**config.mk**
```make
export PLATFORM = ihp-sg13g2
export DESIGN_NAME = dist_seq_ctrl
export DESIGN_NICKNAME = d
export VERILOG_FILES = /design/src/rtl/dist_seq_ctrl.sv
export SDC_FILE = /design/constraint.sdc
export NUM_CORES = 1
export LEC_CHECK = 0
export BUFFER_PORTS_ARGS = -buffer_cell sg13g2_buf_2
export CORE_MARGIN = 20
export CORE_UTILIZATION = 45
export DETAILED_ROUTE_END_ITERATION = 10
export PLACE_DENSITY = 0.68
export SETUP_SLACK_MARGIN = 0.3
export SLEW_MARGIN = 25
export SYNTH_ARGS = -nofsm -noshare
export SYNTH_HDL_FRONTEND = slang
export SYNTH_SLANG_ARGS = --single-unit
```
**constraint.sdc**
```tcl
create_clock -name clk -period 1.1 [get_ports clk]
set_clock_uncertainty 0.1 [all_clocks]
set_input_delay 0.165 -clock clk [delete_from_list [all_inputs] [get_ports clk]]
set_output_delay 0.165 -clock clk [all_outputs]
set_load 0.01 [all_outputs]
```
**src/rtl/dist_seq_ctrl.sv**
```systemverilog
// -----------------------------------------------------------------------------
// dist_seq_ctrl
//
// Sequencer for the edge-count distribution datapath. It counts samples that
// the frame buffer accepts, kicks the distribution generator once the
// population is full (and again after every FRAME_SIZE fresh samples), waits
// for the generator to finish, then reads back NUM_BINS histogram bins and
// streams them downstream over a valid/ready handshake.
//
// Optional feature macro: TIMEOUT_EN
//   Defined   -> a watchdog bounds the CALC wait to TIMEOUT cycles and raises
//                the sticky timeout_err when it expires.
//   Undefined -> no watchdog is built, CALC waits forever, timeout_err = 0.
//
// Ports:
//   clk          system clock, rising edge
//   rst          asynchronous, active-high reset
//   enable       gates the start of new calculations (a running one finishes)
//   sample_stb   one-cycle pulse per sample accepted by the frame buffer
//   gen_start    one-cycle start pulse to the generator
//   gen_done     generator completion (level or pulse)
//   bin_rd       one-cycle bin read request to the generator
//   bin_idx      index of the bin being read / presented
//   bin_in       bin value returned RD_LAT cycles after bin_rd
//   m_valid      output bin valid
//   m_ready      downstream ready
//   m_data       output bin value
//   m_last       marks the final bin of a run
//   busy         high whenever the sequencer is not idle
//   frame_drop   one-cycle pulse when a trigger is lost to overrun
//   timeout_err  sticky generator watchdog error
// -----------------------------------------------------------------------------
module dist_seq_ctrl #(
    parameter int POPSIZE    = 100,
    parameter int FRAME_SIZE = 20,
    parameter int NUM_BINS   = 6,
    parameter int BIN_W      = $clog2(POPSIZE),
    parameter int RD_LAT     = 1,
    parameter int TIMEOUT    = 4096,
    localparam int IDX_W     = (NUM_BINS > 1) ? $clog2(NUM_BINS) : 1
) (
    input  logic             clk,
    input  logic             rst,
    input  logic             enable,
    input  logic             sample_stb,
    output logic             gen_start,
    input  logic             gen_done,
    output logic             bin_rd,
    output logic [IDX_W-1:0] bin_idx,
    input  logic [BIN_W-1:0] bin_in,
    output logic             m_valid,
    input  logic             m_ready,
    output logic [BIN_W-1:0] m_data,
    output logic             m_last,
    output logic             busy,
    output logic             frame_drop,
    output logic             timeout_err
);

    localparam int FILL_W = $clog2(POPSIZE + 1);
    localparam int NEW_W  = $clog2(FRAME_SIZE + 1);
    localparam int LAT_W  = $clog2(RD_LAT + 1);

    localparam logic [FILL_W-1:0] FILL_MAX = FILL_W'(POPSIZE);
    localparam logic [FILL_W-1:0] FILL_PRE = FILL_W'(POPSIZE - 1);
    localparam logic [NEW_W-1:0]  NEW_MAX  = NEW_W'(FRAME_SIZE);
    localparam logic [LAT_W-1:0]  LAT_LAST = LAT_W'(RD_LAT - 1);
    localparam logic [IDX_W-1:0]  IDX_LAST = IDX_W'(NUM_BINS - 1);

    // Reject parameter sets the read pipeline and watchdog cannot honour.
    if (RD_LAT < 1 || RD_LAT > 4 || TIMEOUT < 1) begin : g_param_check
        $error("dist_seq_ctrl: RD_LAT must be 1..4 and TIMEOUT at least 1");
    end

    typedef enum logic [2:0] {
        S_IDLE,
        S_START,
        S_CALC,
        S_RD,
        S_RWAIT,
        S_OUT
    } state_t;

    state_t            state;
    logic [FILL_W-1:0] fill_cnt;
    logic [NEW_W-1:0]  new_cnt;
    logic              primed;
    logic              ran_once;
    logic [LAT_W-1:0]  lat_cnt;
    logic              new_full;
    logic              trigger;

`ifdef TIMEOUT_EN
    localparam int                CALC_W    = $clog2(TIMEOUT + 1);
    localparam logic [CALC_W-1:0] CALC_LAST = CALC_W'(TIMEOUT - 1);
    logic [CALC_W-1:0] calc_cnt;
`endif

    // The very first run only needs a primed population; every later run
    // needs a full frame of fresh samples.
    always_comb begin
        new_full = (new_cnt == NEW_MAX);
        trigger  = enable && primed && (!ran_once || new_full);
    end

    // Sample bookkeeping runs in every state. new_cnt is only consumed when a
    // trigger is accepted in IDLE, so an overrun keeps it saturated and yields
    // exactly one trigger once the sequencer comes back to IDLE.
    always_ff @(posedge clk or posedge rst) begin
        if (rst) begin
            fill_cnt   <= '0;
            new_cnt    <= '0;
            primed     <= 1'b0;
            frame_drop <= 1'b0;
        end else begin
            frame_drop <= sample_stb && new_full && (state != S_IDLE);

            if (sample_stb && (fill_cnt != FILL_MAX)) begin
                fill_cnt <= fill_cnt + FILL_W'(1);
                if (fill_cnt == FILL_PRE) begin
                    primed <= 1'b1;
                end
            end

            if ((state == S_IDLE) && trigger) begin
                new_cnt <= sample_stb ? NEW_W'(1) : '0;
            end else if (sample_stb && !new_full) begin
                new_cnt <= new_cnt + NEW_W'(1);
            end
        end
    end

    // Main sequencer. All handshake outputs are registered alongside the
    // state so each is valid exactly while its state is active.
    always_ff @(posedge clk or posedge rst) begin
        if (rst) begin
            state     <= S_IDLE;
            ran_once  <= 1'b0;
            bin_idx   <= '0;
            lat_cnt   <= '0;
            m_data    <= '0;
            m_valid   <= 1'b0;
            m_last    <= 1'b0;
            gen_start <= 1'b0;
            bin_rd    <= 1'b0;
            busy      <= 1'b0;
`ifdef TIMEOUT_EN
            calc_cnt    <= '0;
            timeout_err <= 1'b0;
`endif
        end else begin
            gen_start <= 1'b0;
            bin_rd    <= 1'b0;

            case (state)
                S_IDLE: begin
                    if (trigger) begin
                        state     <= S_START;
                        gen_start <= 1'b1;
                        busy      <= 1'b1;
                        ran_once  <= 1'b1;
                    end
                end

                // gen_done is deliberately not looked at here: a level left
                // high from the previous run must not end this one.
                S_START: begin
                    state <= S_CALC;
`ifdef TIMEOUT_EN
                    calc_cnt <= '0;
`endif
                end

                S_CALC: begin
                    if (gen_done) begin
                        state   <= S_RD;
                        bin_idx <= '0;
                        bin_rd  <= 1'b1;
                    end
`ifdef TIMEOUT_EN
                    else if (calc_cnt == CALC_LAST) begin
                        state       <= S_IDLE;
                        busy        <= 1'b0;
                        m_valid     <= 1'b0;
                        timeout_err <= 1'b1;
                    end else begin
                        calc_cnt <= calc_cnt + CALC_W'(1);
                    end
`endif
                end

                S_RD: begin
                    state   <= S_RWAIT;
                    lat_cnt <= '0;
                end

                // The generator answers RD_LAT cycles after bin_rd; capture
                // on the last wait cycle.
                S_RWAIT: begin
                    if (lat_cnt == LAT_LAST) begin
                        state   <= S_OUT;
                        m_data  <= bin_in;
                        m_valid <= 1'b1;
                        m_last  <= (bin_idx == IDX_LAST);
                    end else begin
                        lat_cnt <= lat_cnt + LAT_W'(1);
                    end
                end

                S_OUT: begin
                    if (m_ready) begin
                        m_valid <= 1'b0;
                        m_last  <= 1'b0;
                        if (m_last) begin
                            state <= S_IDLE;
                            busy  <= 1'b0;
                        end else begin
                            state   <= S_RD;
                            bin_idx <= bin_idx + IDX_W'(1);
                            bin_rd  <= 1'b1;
                        end
                    end
                end

                default: begin
                    state <= S_IDLE;
                    busy  <= 1'b0;
                end
            endcase
        end
    end

`ifndef TIMEOUT_EN
    assign timeout_err = 1'b0;
`endif

endmodule

```
## Word-level counts from Yosys, hierarchy flattened

Index checks and enable logic that the tools add are counted.

| operators by class | value |
|---|---|
| add/subtract/negate cells | 4 |
| $mul | 0 |
| div/mod/pow operators | 0 |
| $lt $le $gt $ge | 0 |
| eq/ne operators | 15 |
| shift-type cells | 0 |
| multiplexer cells | 30 |
| bitwise gates (word level) | 2 |
| reductions and logical operators | 24 |

Operators with widths:

| cell | number |
|---|---|
| $mux W3 | 7 |
| $pmux W3 S6 | 1 |
| $mux W1 | 13 |
| $ne A2 B2 Y1 const B | 6 |
| $reduce_and A4 Y1 | 3 |
| $mux W5 | 2 |
| $eq A3 B3 Y1 const B | 3 |
| $pmux W1 S2 | 4 |
| $reduce_bool A2 Y1 | 4 |
| $add A7 B1 Y7 const B | 1 |
| $eq A7 B7 Y1 const B | 1 |
| $logic_and A1 B1 Y1 | 7 |
| $ne A7 B7 Y1 const B | 1 |
| $eq A3 B2 Y1 const B | 2 |
| $pmux W3 S2 | 1 |
| $reduce_and A2 Y1 | 3 |
| $add A5 B1 Y5 const B | 1 |
| $eq A5 B5 Y1 const B | 1 |
| $reduce_or A4 Y1 | 1 |
| $add A3 B1 Y3 const B | 1 |
| $eq A3 B1 Y1 const B | 1 |
| $logic_not A3 Y1 | 1 |
| $pmux W1 S3 | 1 |
| $reduce_and A3 Y1 | 1 |
| 6 further kinds | 8 |

| storage, ports and cells | value |
|---|---|
| flip-flop bits (word level) | 34 |
| bits in latches | 0 |
| bits in writable memories | 0 |
| bits in read-only memories | 0 |
| bits of input ports | 13 |
| output and inout port bits | 17 |
| word-level logic and storage cells | 89 |
| memories kept | 0 |

## Logic depth before layout (Yosys ltp)

Gate-level depths: netlist (run 1).

| logic depth | value |
|---|---|
| depth after elaboration | 5 |
| depth in mapped cells | 6 |
| gate-level depth less buffers | 5 |

## Least setup slack after synthesis (run 1)

OpenSTA, ideal clock, no wires.

| timing | value |
|---|---|
| path kind | register -> register |
| start | register state[1] |
| end | register m_data[0] |
| library setup time | 0.122 ns |
| data arrival time | 0.783 ns |
| required time | 0.878 ns |
| path slack | 0.095 ns |
| stages on the path, launching flop included | 5 |
| buffers on the path | 1 |
| clock period less this slack | 1.005 ns |
| path through | dfrbpq_1 buf_16 nand2b_2 nor2_2 mux2_1 |

| on the way | value |
|---|---|
| longest elaborated chain between the ends | 2 |

RTL lines:

| element | RTL line | source |
|---|---|---|
| start: declaration | 84 | `state_t state;` |
| start signal: assignment | 137 | `state <= S_IDLE;` |
| start signal: assignment | 158 | `state <= S_START;` |
| start signal: assignment | 168 | `state <= S_CALC;` |
| $eq A3 B3 Y1 | 155 | `case (state)` |
| $reduce_and A2 Y1 (no line) | -- |  |
| end signal: assignment | 202 | `m_data <= bin_in;` |
| end: declaration | 53 | `output logic [BIN_W-1:0] m_data,` |

Every way passes these cells.
A chain may end at the register's enable or synchronous reset.

## Worst setup path after layout (run 1)

| timing | value |
|---|---|
| start | register state[1] |
| end | register bin_idx[0] |

| on the way | value |
|---|---|
| longest elaborated chain between the ends | 3 |
| elaborated cells on any way between the ends | 8 |

RTL lines:

| element | RTL line | source |
|---|---|---|
| $eq A3 B3 Y1 or $eq A3 B2 Y1 (tied branches) | 155 |  |
| $ne A2 B2 Y1 (no line) or $reduce_bool A2 Y1 (tied branches) | -- |  |
| $reduce_and A4 Y1 (no line) | -- |  |
| end signal: assignment | 219 | `bin_idx <= bin_idx + IDX_W'(1);` |
| end: declaration | 49 | `output logic [IDX_W-1:0] bin_idx,` |

Parallel ways exist; a longest one is shown, timed or not.

==> impl_metrics.csv, run 1 <==
group,metric,value,unit
sta,max-slew-margin-rel,90.05,%
cells_and_area,diodes,0,
place,gp_congestion,0.4820,
status,outcome,"complete, no violations",
worst_setup_path,regToRegEndpoint,"bin_idx[0]",
floorplanning,rows,20,
cells_and_area,area_growth,30.61,%
global_routing,overflow,0,
routing,viasPerCell,5.583,
clock_network,clockRootBuffer,"buf_4",
yosys,ys_seq_area_share,58.16,%
worst_hold_path,min_from,"bin_in[1]",
worst_setup_path,cp_max_fo,5,
worst_setup_path,critPathLaunchType,"register",
cells_and_area,instances_no_fill,228,
floorplanning,die_area,14060,sq um
yosys,synth_area,2780,sq um
worst_hold_path,hold_path_depth,2,
global_routing,grt_util_metal4,0.1712,%
floorplanning,dieHeight,118.6,um
sta,maxSlewViolCount,0,
yosys,synth_largest_area_cell,"dfrbpq_1",
clock_network,cts_tree,"built",
worst_setup_path,max_stage_delay,0.24,ns
yosys,synth_commonest_cells,"dfrbpq_1, nor2_1, inv_1, nand2_1, o21ai_1",
worst_setup_path,crit_arrival,0.99,ns
yosys,synth_area_leaders,"dfrbpq_1, xnor2_1, mux2_1, o21ai_1, nor2_1",
routing,drtIter0Drc,76,
routing,wl_per_cell,23.22,um
global_routing,metal3_usage,7.420,%
clock_network,numCtsBuffers,9,
sta,drv_fanout,0,
routing,via_count,1273,
pwr,totalPowerFinal,0.002933,W
floorplanning,initial_core_util,46.99,%
yosys,syn_nets,154,
place,dp_hpwl,3.482,mm
sta,finalCritPeriodShare,89.92,%
yosys,synth.distinct_cells,32,
place,pre_cts_slack,0.09113,ns
yosys,synth_ff_type,"dfrbpq_1",
worst_setup_path,path_cells,"buf_8 > nor4_2 > nand2b_1 > o21ai_1",
worst_setup_path,r2r_cells,4,
yosys,synth_top_area_share,58.16,%
global_routing,grt_pass1_vias,1291,
sta,hold-worst-slack,0.03928,ns
floorplanning,num_tap_cells,0,
routing,drcViolationCount,0,
place,io_buffer_count,28,
global_routing,grt_usage,5.283,%
place,dp_cells,175,
yosys,yosysMostFrequentCell,"dfrbpq_1",
routing,first_pass_iters,4,
worst_setup_path,crit_slowest_cell,"nor4_2",
yosys,syn_inst,141,
sta,setup_viol,0,
cells_and_area,drive_gt1_share,37.28,%
clock_network,cts_max_path_buffers,2,
sta,worst_pin_slew,0.2494,ns
worst_setup_path,crit_path_end_kind,"register",
floorplanning,pin_count,30,
sta,min_period,0.9891,ns
yosys,yosys.area_share.xor_xnor,5.744,%
yosys,yosysWarningCount,1,
yosys,synth.area.mux_share,4.569,%
worst_setup_path,r2r_setup_slack,0.11,ns
global_routing,grt_max_degree,9,
yosys,yosys.area_share.simple,17.36,%
sta,layout_setup_ws,0.1109,ns
yosys,synth_comb_area_leader,"simple AND/OR/NAND/NOR gates",
worst_setup_path,rr_startpoint,"state[1]",
global_routing,antenna_found_initial,0,
pwr,p_leak,166.3,nW
global_routing,top_usage_layer,"Metal2",
clock_network,clk_pin_slew_worst_paths,0.04,ns
sta,fmax,1011,MHz
job,maxCapViolCount,0,
sta,hold_viol,0,
clock_network,cts_sinks,33,
pwr,ir_drop,7.503,mV
worst_setup_path,worstSetupPathType,"register to register",
clock_network,clock_latency,0.22,ns
clock_network,htreeDepth,3,
cells_and_area,fin_nets,236,
yosys,ys_ff_latch,33,
worst_hold_path,min_path_type,"input port to register",
routing,ant_nets,0,
worst_hold_path,min_to,"m_data[1]",
yosys,synth-compound-area-share,7.894,%
sta,rsz0062_at_grt,"yes",
floorplanning,die_w,118.6,um
yosys,avgSynthCellArea,19.71,sq um
worst_setup_path,required,1.10,ns
sta,setup-tns-final,0,ns
floorplanning,design.core.area,5915,sq um
global_routing,grtUsagemetal2,14.52,%
global_routing,grt_pass1_wl,8.071,mm
routing,drt_wl_total,5.295,mm
pwr,p_per_area,807.9,nW/um^2
metrics by stage:
| step | utilization, % | cell area (sq um) |
|---|---|---|
| after CTS | 59.14 | 3498 |
| after floorplan | - | 2818 |
| after global placement | 51.14 | 3025 |
| after detailed placement | 51.14 | 3025 |
| final | 61.38 | 3631 |
| after global routing | 61.38 | 3631 |
layout by cell type, fill, tap and decap left out, types with 7 or more instances in the layout:
cell type,netlist,final
buf_1,1,36
buf_2,0,33
buf_4,0,9
dfrbpq_1,33,14
dfrbpq_2,0,19
inv_1,11,15
mux2_1,7,7
nand2_1,11,8
nor2_1,12,9
o21ai_1,10,10
xnor2_1,9,9
sequential cells by signal (all words and copies together) (netlist names):
signal	flops
fill_cnt	7
m_valid	1
bin_rd	1
bin_idx	3
frame_drop	1
ran_once	1
gen_start	1
m_last	1
m_data	7
primed	1
state	3
busy	1
new_cnt	5
routing by layer:
layer   wire length, um  part of all wire (%)
Metal3             2046                    39
Metal5                0                     0
Metal2             3017                    57
Metal4              231                   4.4
logic make-up after synthesis:
kind of cell / count (synthesis)
other: 1
AND/OR/NAND/NOR: 52
multiplexers: 7
buffers and inverters: 16
AO/OA/AOI/OAI: 21
XOR/XNOR: 11
flip-flops: 33
worst max-delay path: cells and delay by family, from the launching register on:
| kind | cells | cell delay, ns |
|---|---|---|
| buffers and inverters | 1 | 0.08 |
| flip-flops | 1 | 0.21 |
| AND/OR/NAND/NOR | 2 | 0.41 |
| AO/OA/AOI/OAI | 1 | 0.08 |
timing repair:
action,in CTS,in global routing
setup endpoints to repair,33,41
hold buffers,0,0
resized for setup,27,12
gates cloned,0,0
setup buffers,26,11
pin swaps,8,9
power breakdown:
part	internal [W]	switching [W]	total, W
Sequential	0.00187	0.0000988	0.00197
Combinational	0.000193	0.000159	0.000352
Clock	0.000318	0.000291	0.000609
area by class of cell:
| class | instances | area, sq um |
|---|---|---|
| inverters | 12 | 72.58 |
| tie cells | 1 | 7.258 |
| fillers | 307 | 2284 |
| repair buffers | 75 | 702.2 |
| clock buffers | 9 | 130.6 |
| multi-input cells | 91 | 1029 |
| clock inverters | 7 | 38.10 |
| flip-flops and latches | 33 | 1651 |
how the worst max path moves through the flow:
stage                   from         end  cells past startpoint
floorplan           state[1]   m_data[0]                      4
global placement    state[0]   m_data[3]                      4
detailed placement  state[1]  bin_idx[0]                      4
CTS                 state[1]  bin_idx[0]                      4
global route        state[1]  bin_idx[2]                      6
finish              state[1]  bin_idx[0]                      4
No activity file was read; power rests on OpenSTA's default activity.
==> inputs of run 2 (changes only) <==
--- a/config.mk
+++ b/config.mk
@@ -6,10 +6,12 @@
 export NUM_CORES = 1
 export LEC_CHECK = 0
 export BUFFER_PORTS_ARGS = -buffer_cell sg13g2_buf_2
+export CELL_PAD_IN_SITES_DETAIL_PLACEMENT = 0
+export CELL_PAD_IN_SITES_GLOBAL_PLACEMENT = 1
 export CORE_MARGIN = 20
 export CORE_UTILIZATION = 45
 export DETAILED_ROUTE_END_ITERATION = 10
-export PLACE_DENSITY = 0.68
+export PLACE_DENSITY_LB_ADDON = 0.1
 export SETUP_SLACK_MARGIN = 0.3
 export SLEW_MARGIN = 25
 export SYNTH_ARGS = -nofsm -noshare
==> run 2 against run 1 <==
Die area did not move; clock-buffer cell count did not move; combinational power is 6.0% lower; critical endpoint unchanged; worst setup slack gained 0.038 ns; sequential cell count is the same; fmax up 4.0%; largest cell class unchanged; register-to-register slack better by 0.04 ns; sequential power barely moved; via count is 5.2% lower; design area is 1.6% lower.
==> impl_metrics.csv, run 2 (synthesized netlist as in run 1, its figures left out) <==
group,metric,value,unit
status,outcome,"complete, no violations",
routing,via_count,1207,
sta,fmax,1052,MHz
global_routing,grt_pass1_vias,1270,
sta,rsz0062_at_grt,"yes",
routing,ant_nets,0,
global_routing,antenna_found_initial,0,
floorplanning,dieHeight,118.6,um
routing,wl_metal3,2.223,mm
clock_network,numCtsBuffers,9,
worst_setup_path,worstSetupPathType,"register to register",
place,dp_hpwl,3.576,mm
floorplanning,design.core.area,5915,sq um
global_routing,grt_pass1_wl,7.898,mm
cells_and_area,layout_commonest_cell,"buf_2",
routing,drt_wl_total,5.158,mm
pwr,pwr-share-comb,11.3,%
cells_and_area,nFillCells,341,
worst_hold_path,min_from,"bin_in[3]",
cells_and_area,area_growth,28.52,%
floorplanning,pin_count,30,
routing,metal4_wirelength,43,um
cells_and_area,drive_gt1_share,38.74,%
sta,setup-tns-final,0,ns
pwr,p_sw,0.0005504,W
sta,finalCritPeriodShare,86.45,%
sta,min_period,0.9509,ns
worst_hold_path,min_path_type,"input port to register",
sta,hold_viol,0,
global_routing,overflow,0,
worst_setup_path,crit_start,"state[2]",
worst_setup_path,path_cells,"inv_4 > nor4_2 > buf_1 > nand2_1 > o21ai_1",
sta,worst_pin_slew,0.2076,ns
routing,wl_per_cell,23.23,um
place,io_buffer_count,28,
clock_network,cts_tree,"built",
routing,drtIter0Drc,55,
global_routing,grt_usage,5.276,%
worst_setup_path,crit_path_end_kind,"register",
worst_setup_path,required,1.09,ns
cells_and_area,diodes,0,
pwr,clockPowerShare,21.3,%
floorplanning,num_tap_cells,0,
clock_network,htreeDepth,3,
clock_network,cts_max_path_buffers,2,
sta,max-slew-margin-rel,91.72,%
sta,maxSlewViolCount,0,
routing,drcViolationCount,0,
cells_and_area,fin_nets,230,
floorplanning,initial_core_util,46.99,%
floorplanning,die_area,14060,sq um
global_routing,grt_max_degree,9,
cells_and_area,reg_top3,"fill_cnt (7), m_data (7), new_cnt (5)",
cells_and_area,finalInstanceArea,3573,sq um
clock_network,clk_pin_slew_worst_paths,0.04,ns
routing,first_pass_iters,4,
floorplanning,die_w,118.6,um
worst_setup_path,rr_startpoint,"state[2]",
worst_setup_path,crit_arrival,0.95,ns
pwr,p_leak,162.9,nW
worst_setup_path,cp_max_fo,7,
pwr,ir_drop,5.461,mV
job,maxCapViolCount,0,
routing,viasPerCell,5.437,
clock_network,clockRootBuffer,"buf_4",
pwr,swShare,18.81,%
worst_setup_path,max_stage_delay,0.25,ns
clock_network,clock_latency,0.23,ns
sta,drv_fanout,0,
place,gp_congestion,0.5051,
pwr,p_int,0.002376,W
place,placed_cell_area,3037,sq um
floorplanning,rows,20,
sta,setup_viol,0,
clock_network,cts-hold-fix-buffers,0,
routing,metal2Wirelength,2.891,mm
cells_and_area,final_cell_mix,"buf_2, buf_1, dfrbpq_2",
pwr,power_frac_seq,67.4,%
clock_network,cts_sinks,33,
worst_setup_path,critPathLaunchType,"register",
worst_setup_path,crit_slowest_cell,"dfrbpq_2",
cells_and_area,fin_util,60.40,%
pwr,p_per_area,819.2,nW/um^2
-- run 2: final cells by class --
type	instances	area [sq um]	area share, %
Clock buffer	9	130.6	3.657
Clock inverter	7	38.10	1.067
Inverter	12	76.20	2.133
Sequential cell	33	1649	46.17
Timing Repair Buffer	69	636.9	17.83
Tie cell	1	7.258	0.2031
Multi-Input combinational cell	91	1034	28.95
-- run 2: routing by layer --
metal / part of all wire [%] / global-route usage [%] / up-vias
Metal5: 0 / 0 / -
Metal4: 0.83 / 0 / 0
Metal3: 43 / 8.032 / 9
Metal2: 56 / 13.84 / 546
Metal1: - / - / 652
-- run 2: timing repair --
| item | CTS | global route |
|---|---|---|
| pin swaps | 13 | 7 |
| resized for setup | 30 | 12 |
| setup buffers | 19 | 10 |
| endpoints found under the setup margin | 33 | 41 |
-- run 2: power by group through the flow --
stage | combinational (W) | clock, W | sequential, W
2_1_floorplan | 0.000183 | 0 | 0.00194
4_1_cts | 0.000313 | 0.000640 | 0.00196
6_report | 0.000331 | 0.000623 | 0.00197
5_1_grt | 0.000360 | 0.000688 | 0.00199
3_3_place_gp | 0.000213 | 0 | 0.00197
3_5_place_dp | 0.000221 | 0 | 0.00198
-- run 2: worst paths after layout --
path / end / slack (ns) / depth (start not counted)
max: bin_idx[0] / 0.15 / 5
max in group asynchronous: m_data[0] / 0.58 / 3
min in group asynchronous: state[2] / 0.25 / 3
min: m_data[3] / 0.03 / 2
max reg2reg: bin_idx[0] / 0.15 / 5
min reg2reg: fill_cnt[5] / 0.19 / 1
-- run 2: stage by stage --
stage	power, W	cells	setup WS (ns)	hold WS [ns]
2_1_floorplan	0.002128	141	0.1193	0.1513
3_3_place_gp	0.002180	177	0.1250	0.1632
3_5_place_dp	0.002197	177	0.08436	0.1938
6_report	0.002927	222	0.1491	0.03027
5_1_grt	0.003035	222	0.1093	0.007647
4_1_cts	0.002916	212	0.1668	0.02480
-- run 2: critical path: cells and delay by family (launching register included) --
kind / cells / cell delay, ns
AND/OR/NAND/NOR: 2 / 0.26
buffers and inverters: 2 / 0.17
flip-flops: 1 / 0.25
AO/OA/AOI/OAI: 1 / 0.04
==> inputs of run 3 (changes only) <==
--- a/config.mk
+++ b/config.mk
@@ -5,12 +5,12 @@
 export SDC_FILE = /design/constraint.sdc
 export NUM_CORES = 1
 export LEC_CHECK = 0
-export BUFFER_PORTS_ARGS = -buffer_cell sg13g2_buf_2
 export CELL_PAD_IN_SITES_DETAIL_PLACEMENT = 0
 export CELL_PAD_IN_SITES_GLOBAL_PLACEMENT = 1
 export CORE_MARGIN = 20
 export CORE_UTILIZATION = 45
 export DETAILED_ROUTE_END_ITERATION = 10
+export DONT_BUFFER_PORTS = 1
 export PLACE_DENSITY_LB_ADDON = 0.1
 export SETUP_SLACK_MARGIN = 0.3
 export SLEW_MARGIN = 25
==> run 3 against run 2 <==
Die area stayed put; critical path depth unchanged; fmax rose by 2.1%.
==> impl_metrics.csv, run 3 (synthesized netlist as in run 1, its figures left out) <==
group,metric,value,unit
floorplanning,initial_core_util,46.99,%
routing,wl_per_cell,23.94,um
pwr,p_leak,179.4,nW
sta,worst_pin_slew,0.2239,ns
routing,drcViolationCount,0,
worst_setup_path,required,1.09,ns
global_routing,grt_max_degree,9,
sta,finalCritPeriodShare,84.64,%
place,gp_congestion,0.5057,
sta,drv_fanout,0,
global_routing,antenna_found_initial,0,
worst_setup_path,critPathLaunchType,"register",
cells_and_area,reg_top3,"fill_cnt (7), m_data (7), new_cnt (5)",
floorplanning,design.core.area,5915,sq um
sta,setup-tns-final,0,ns
cells_and_area,fin_nets,204,
pwr,ir_drop,14.69,mV
routing,via_count,1067,
global_routing,grt_pass1_wl,7.365,mm
clock_network,clk_pin_slew_worst_paths,0.04,ns
place,dp_hpwl,3.145,mm
clock_network,numCtsBuffers,9,
status,outcome,"complete, no violations",
clock_network,cts_max_path_buffers,2,
sta,max-slew-margin-rel,91.07,%
clock_network,clockRootBuffer,"buf_4",
routing,drt_wl_total,4.692,mm
sta,rsz0062_at_grt,"yes",
clock_network,htreeDepth,3,
cells_and_area,area_growth,22.58,%
floorplanning,die_w,118.6,um
cells_and_area,final_cell_mix,"dfrbpq_1, buf_1, inv_1",
global_routing,grt_usage,4.931,%
routing,first_pass_iters,4,
clock_network,cts_tree,"built",
cells_and_area,layout_commonest_cell,"dfrbpq_1",
routing,viasPerCell,5.444,
routing,drtIter0Drc,69,
worst_setup_path,crit_path_end_kind,"register",
sta,min_period,0.9311,ns
sta,fmax,1074,MHz
clock_network,cts_sinks,33,
worst_setup_path,cp_max_fo,3,
floorplanning,num_tap_cells,0,
worst_setup_path,worstSetupPathType,"register to register",
cells_and_area,diodes,0,
pwr,totalPowerFinal,0.002937,W
cells_and_area,nFillCells,314,
global_routing,grt_pass1_vias,1189,
sta,setup_viol,0,
sta,hold-worst-slack,0.02937,ns
place,io_buffer_count,0,
clock_network,clock_latency,0.22,ns
sta,maxSlewViolCount,0,
sta,hold_viol,0,
floorplanning,die_area,14060,sq um
worst_setup_path,crit_arrival,0.92,ns
job,maxCapViolCount,0,
global_routing,overflow,0,
floorplanning,pin_count,30,
cells_and_area,drive_gt1_share,27.55,%
routing,ant_nets,0,
worst_hold_path,min_path_type,"input port to async pin",
pwr,p_per_area,861.9,nW/um^2
floorplanning,dieHeight,118.6,um
floorplanning,rows,20,
run 3: cell count changes in the layout (fill, tap and decap cells not counted):
cell	delta
buf_1	-9
buf_2	-26
dfrbpq_1	+7
dfrbpq_2	-7
dlygate4sd2_1	+1
dlygate4sd3_1	+8
inv_1	+1
inv_2	-1
nand2b_1	+1
nand2b_2	-1
nor2_1	-3
nor2_2	+3
run 3: final cells by class:
class	count	area, sq um	area share (%)
clock buffers	9	130.6	3.834
clock inverters	7	38.10	1.118
inverters	12	74.39	2.183
multi-input cells	91	1040	30.51
flip-flops and latches	33	1637	48.03
tie cells	1	7.258	0.2130
repair buffers	43	480.8	14.11
run 3: per-stage QoR:
| stage | util [%] | cells | area [sq um] | setup WS (ns) |
|---|---|---|---|---|
| 4_1_cts | 55.31 | 189 | 3271 | 0.1645 |
| 5_1_grt | 57.61 | 196 | 3407 | 0.1075 |
| 6_report | 57.61 | 196 | 3407 | 0.1689 |
| 3_3_place_gp | 46.90 | 146 | 2774 | 0.1355 |
| 3_5_place_dp | 46.90 | 146 | 2774 | 0.1051 |
| 2_1_floorplan | - | 141 | 2818 | 0.1193 |
run 3: where the power goes:
group	internal (W)	switching (W)	total, W
clock	0.000318	0.000294	0.000612
combinational	0.000209	0.000155	0.000363
sequential	0.00187	0.0000930	0.00196
run 3: worst max-delay path, cell delays in order, from the launching register on:
cell and delay [ns]:
dfrbpq_2 0.20, nor2_2 0.06, nand4_1 0.11, buf_2 0.12
a21o_1 0.12, a22oi_1 0.09
run 3: layer usage:
metal   up-vias  routed length, um  global-route usage, %
Metal5        -                  0                      0
Metal3        2               2000                  7.981
Metal2      457               2685                  12.29
Metal4        0                  5                      0
Metal1      608                  -                      -
run 3: path summary, 6_finish.rpt:
kind / startpoint / to / slack, ns / cells after the start
worst min register to register: fill_cnt[6] / fill_cnt[6] / 0.18 / 1
min in group clk: m_ready / m_valid / 0.03 / 3
worst max-delay path: new_cnt[0] / state[0] / 0.17 / 5
worst min-delay path: rst / primed / 0.03 / 1
max in group asynchronous: rst / m_data[0] / 0.52 / 3
worst max register to register: new_cnt[0] / state[0] / 0.17 / 5
run 3: what timing repair did:
action,CTS,global route
setup buffers,18,7
endpoints found under the setup margin,29,32
endpoints found under the hold margin,12,0
pin swaps,5,13
gates resized for setup,14,20
hold buffers,9,0
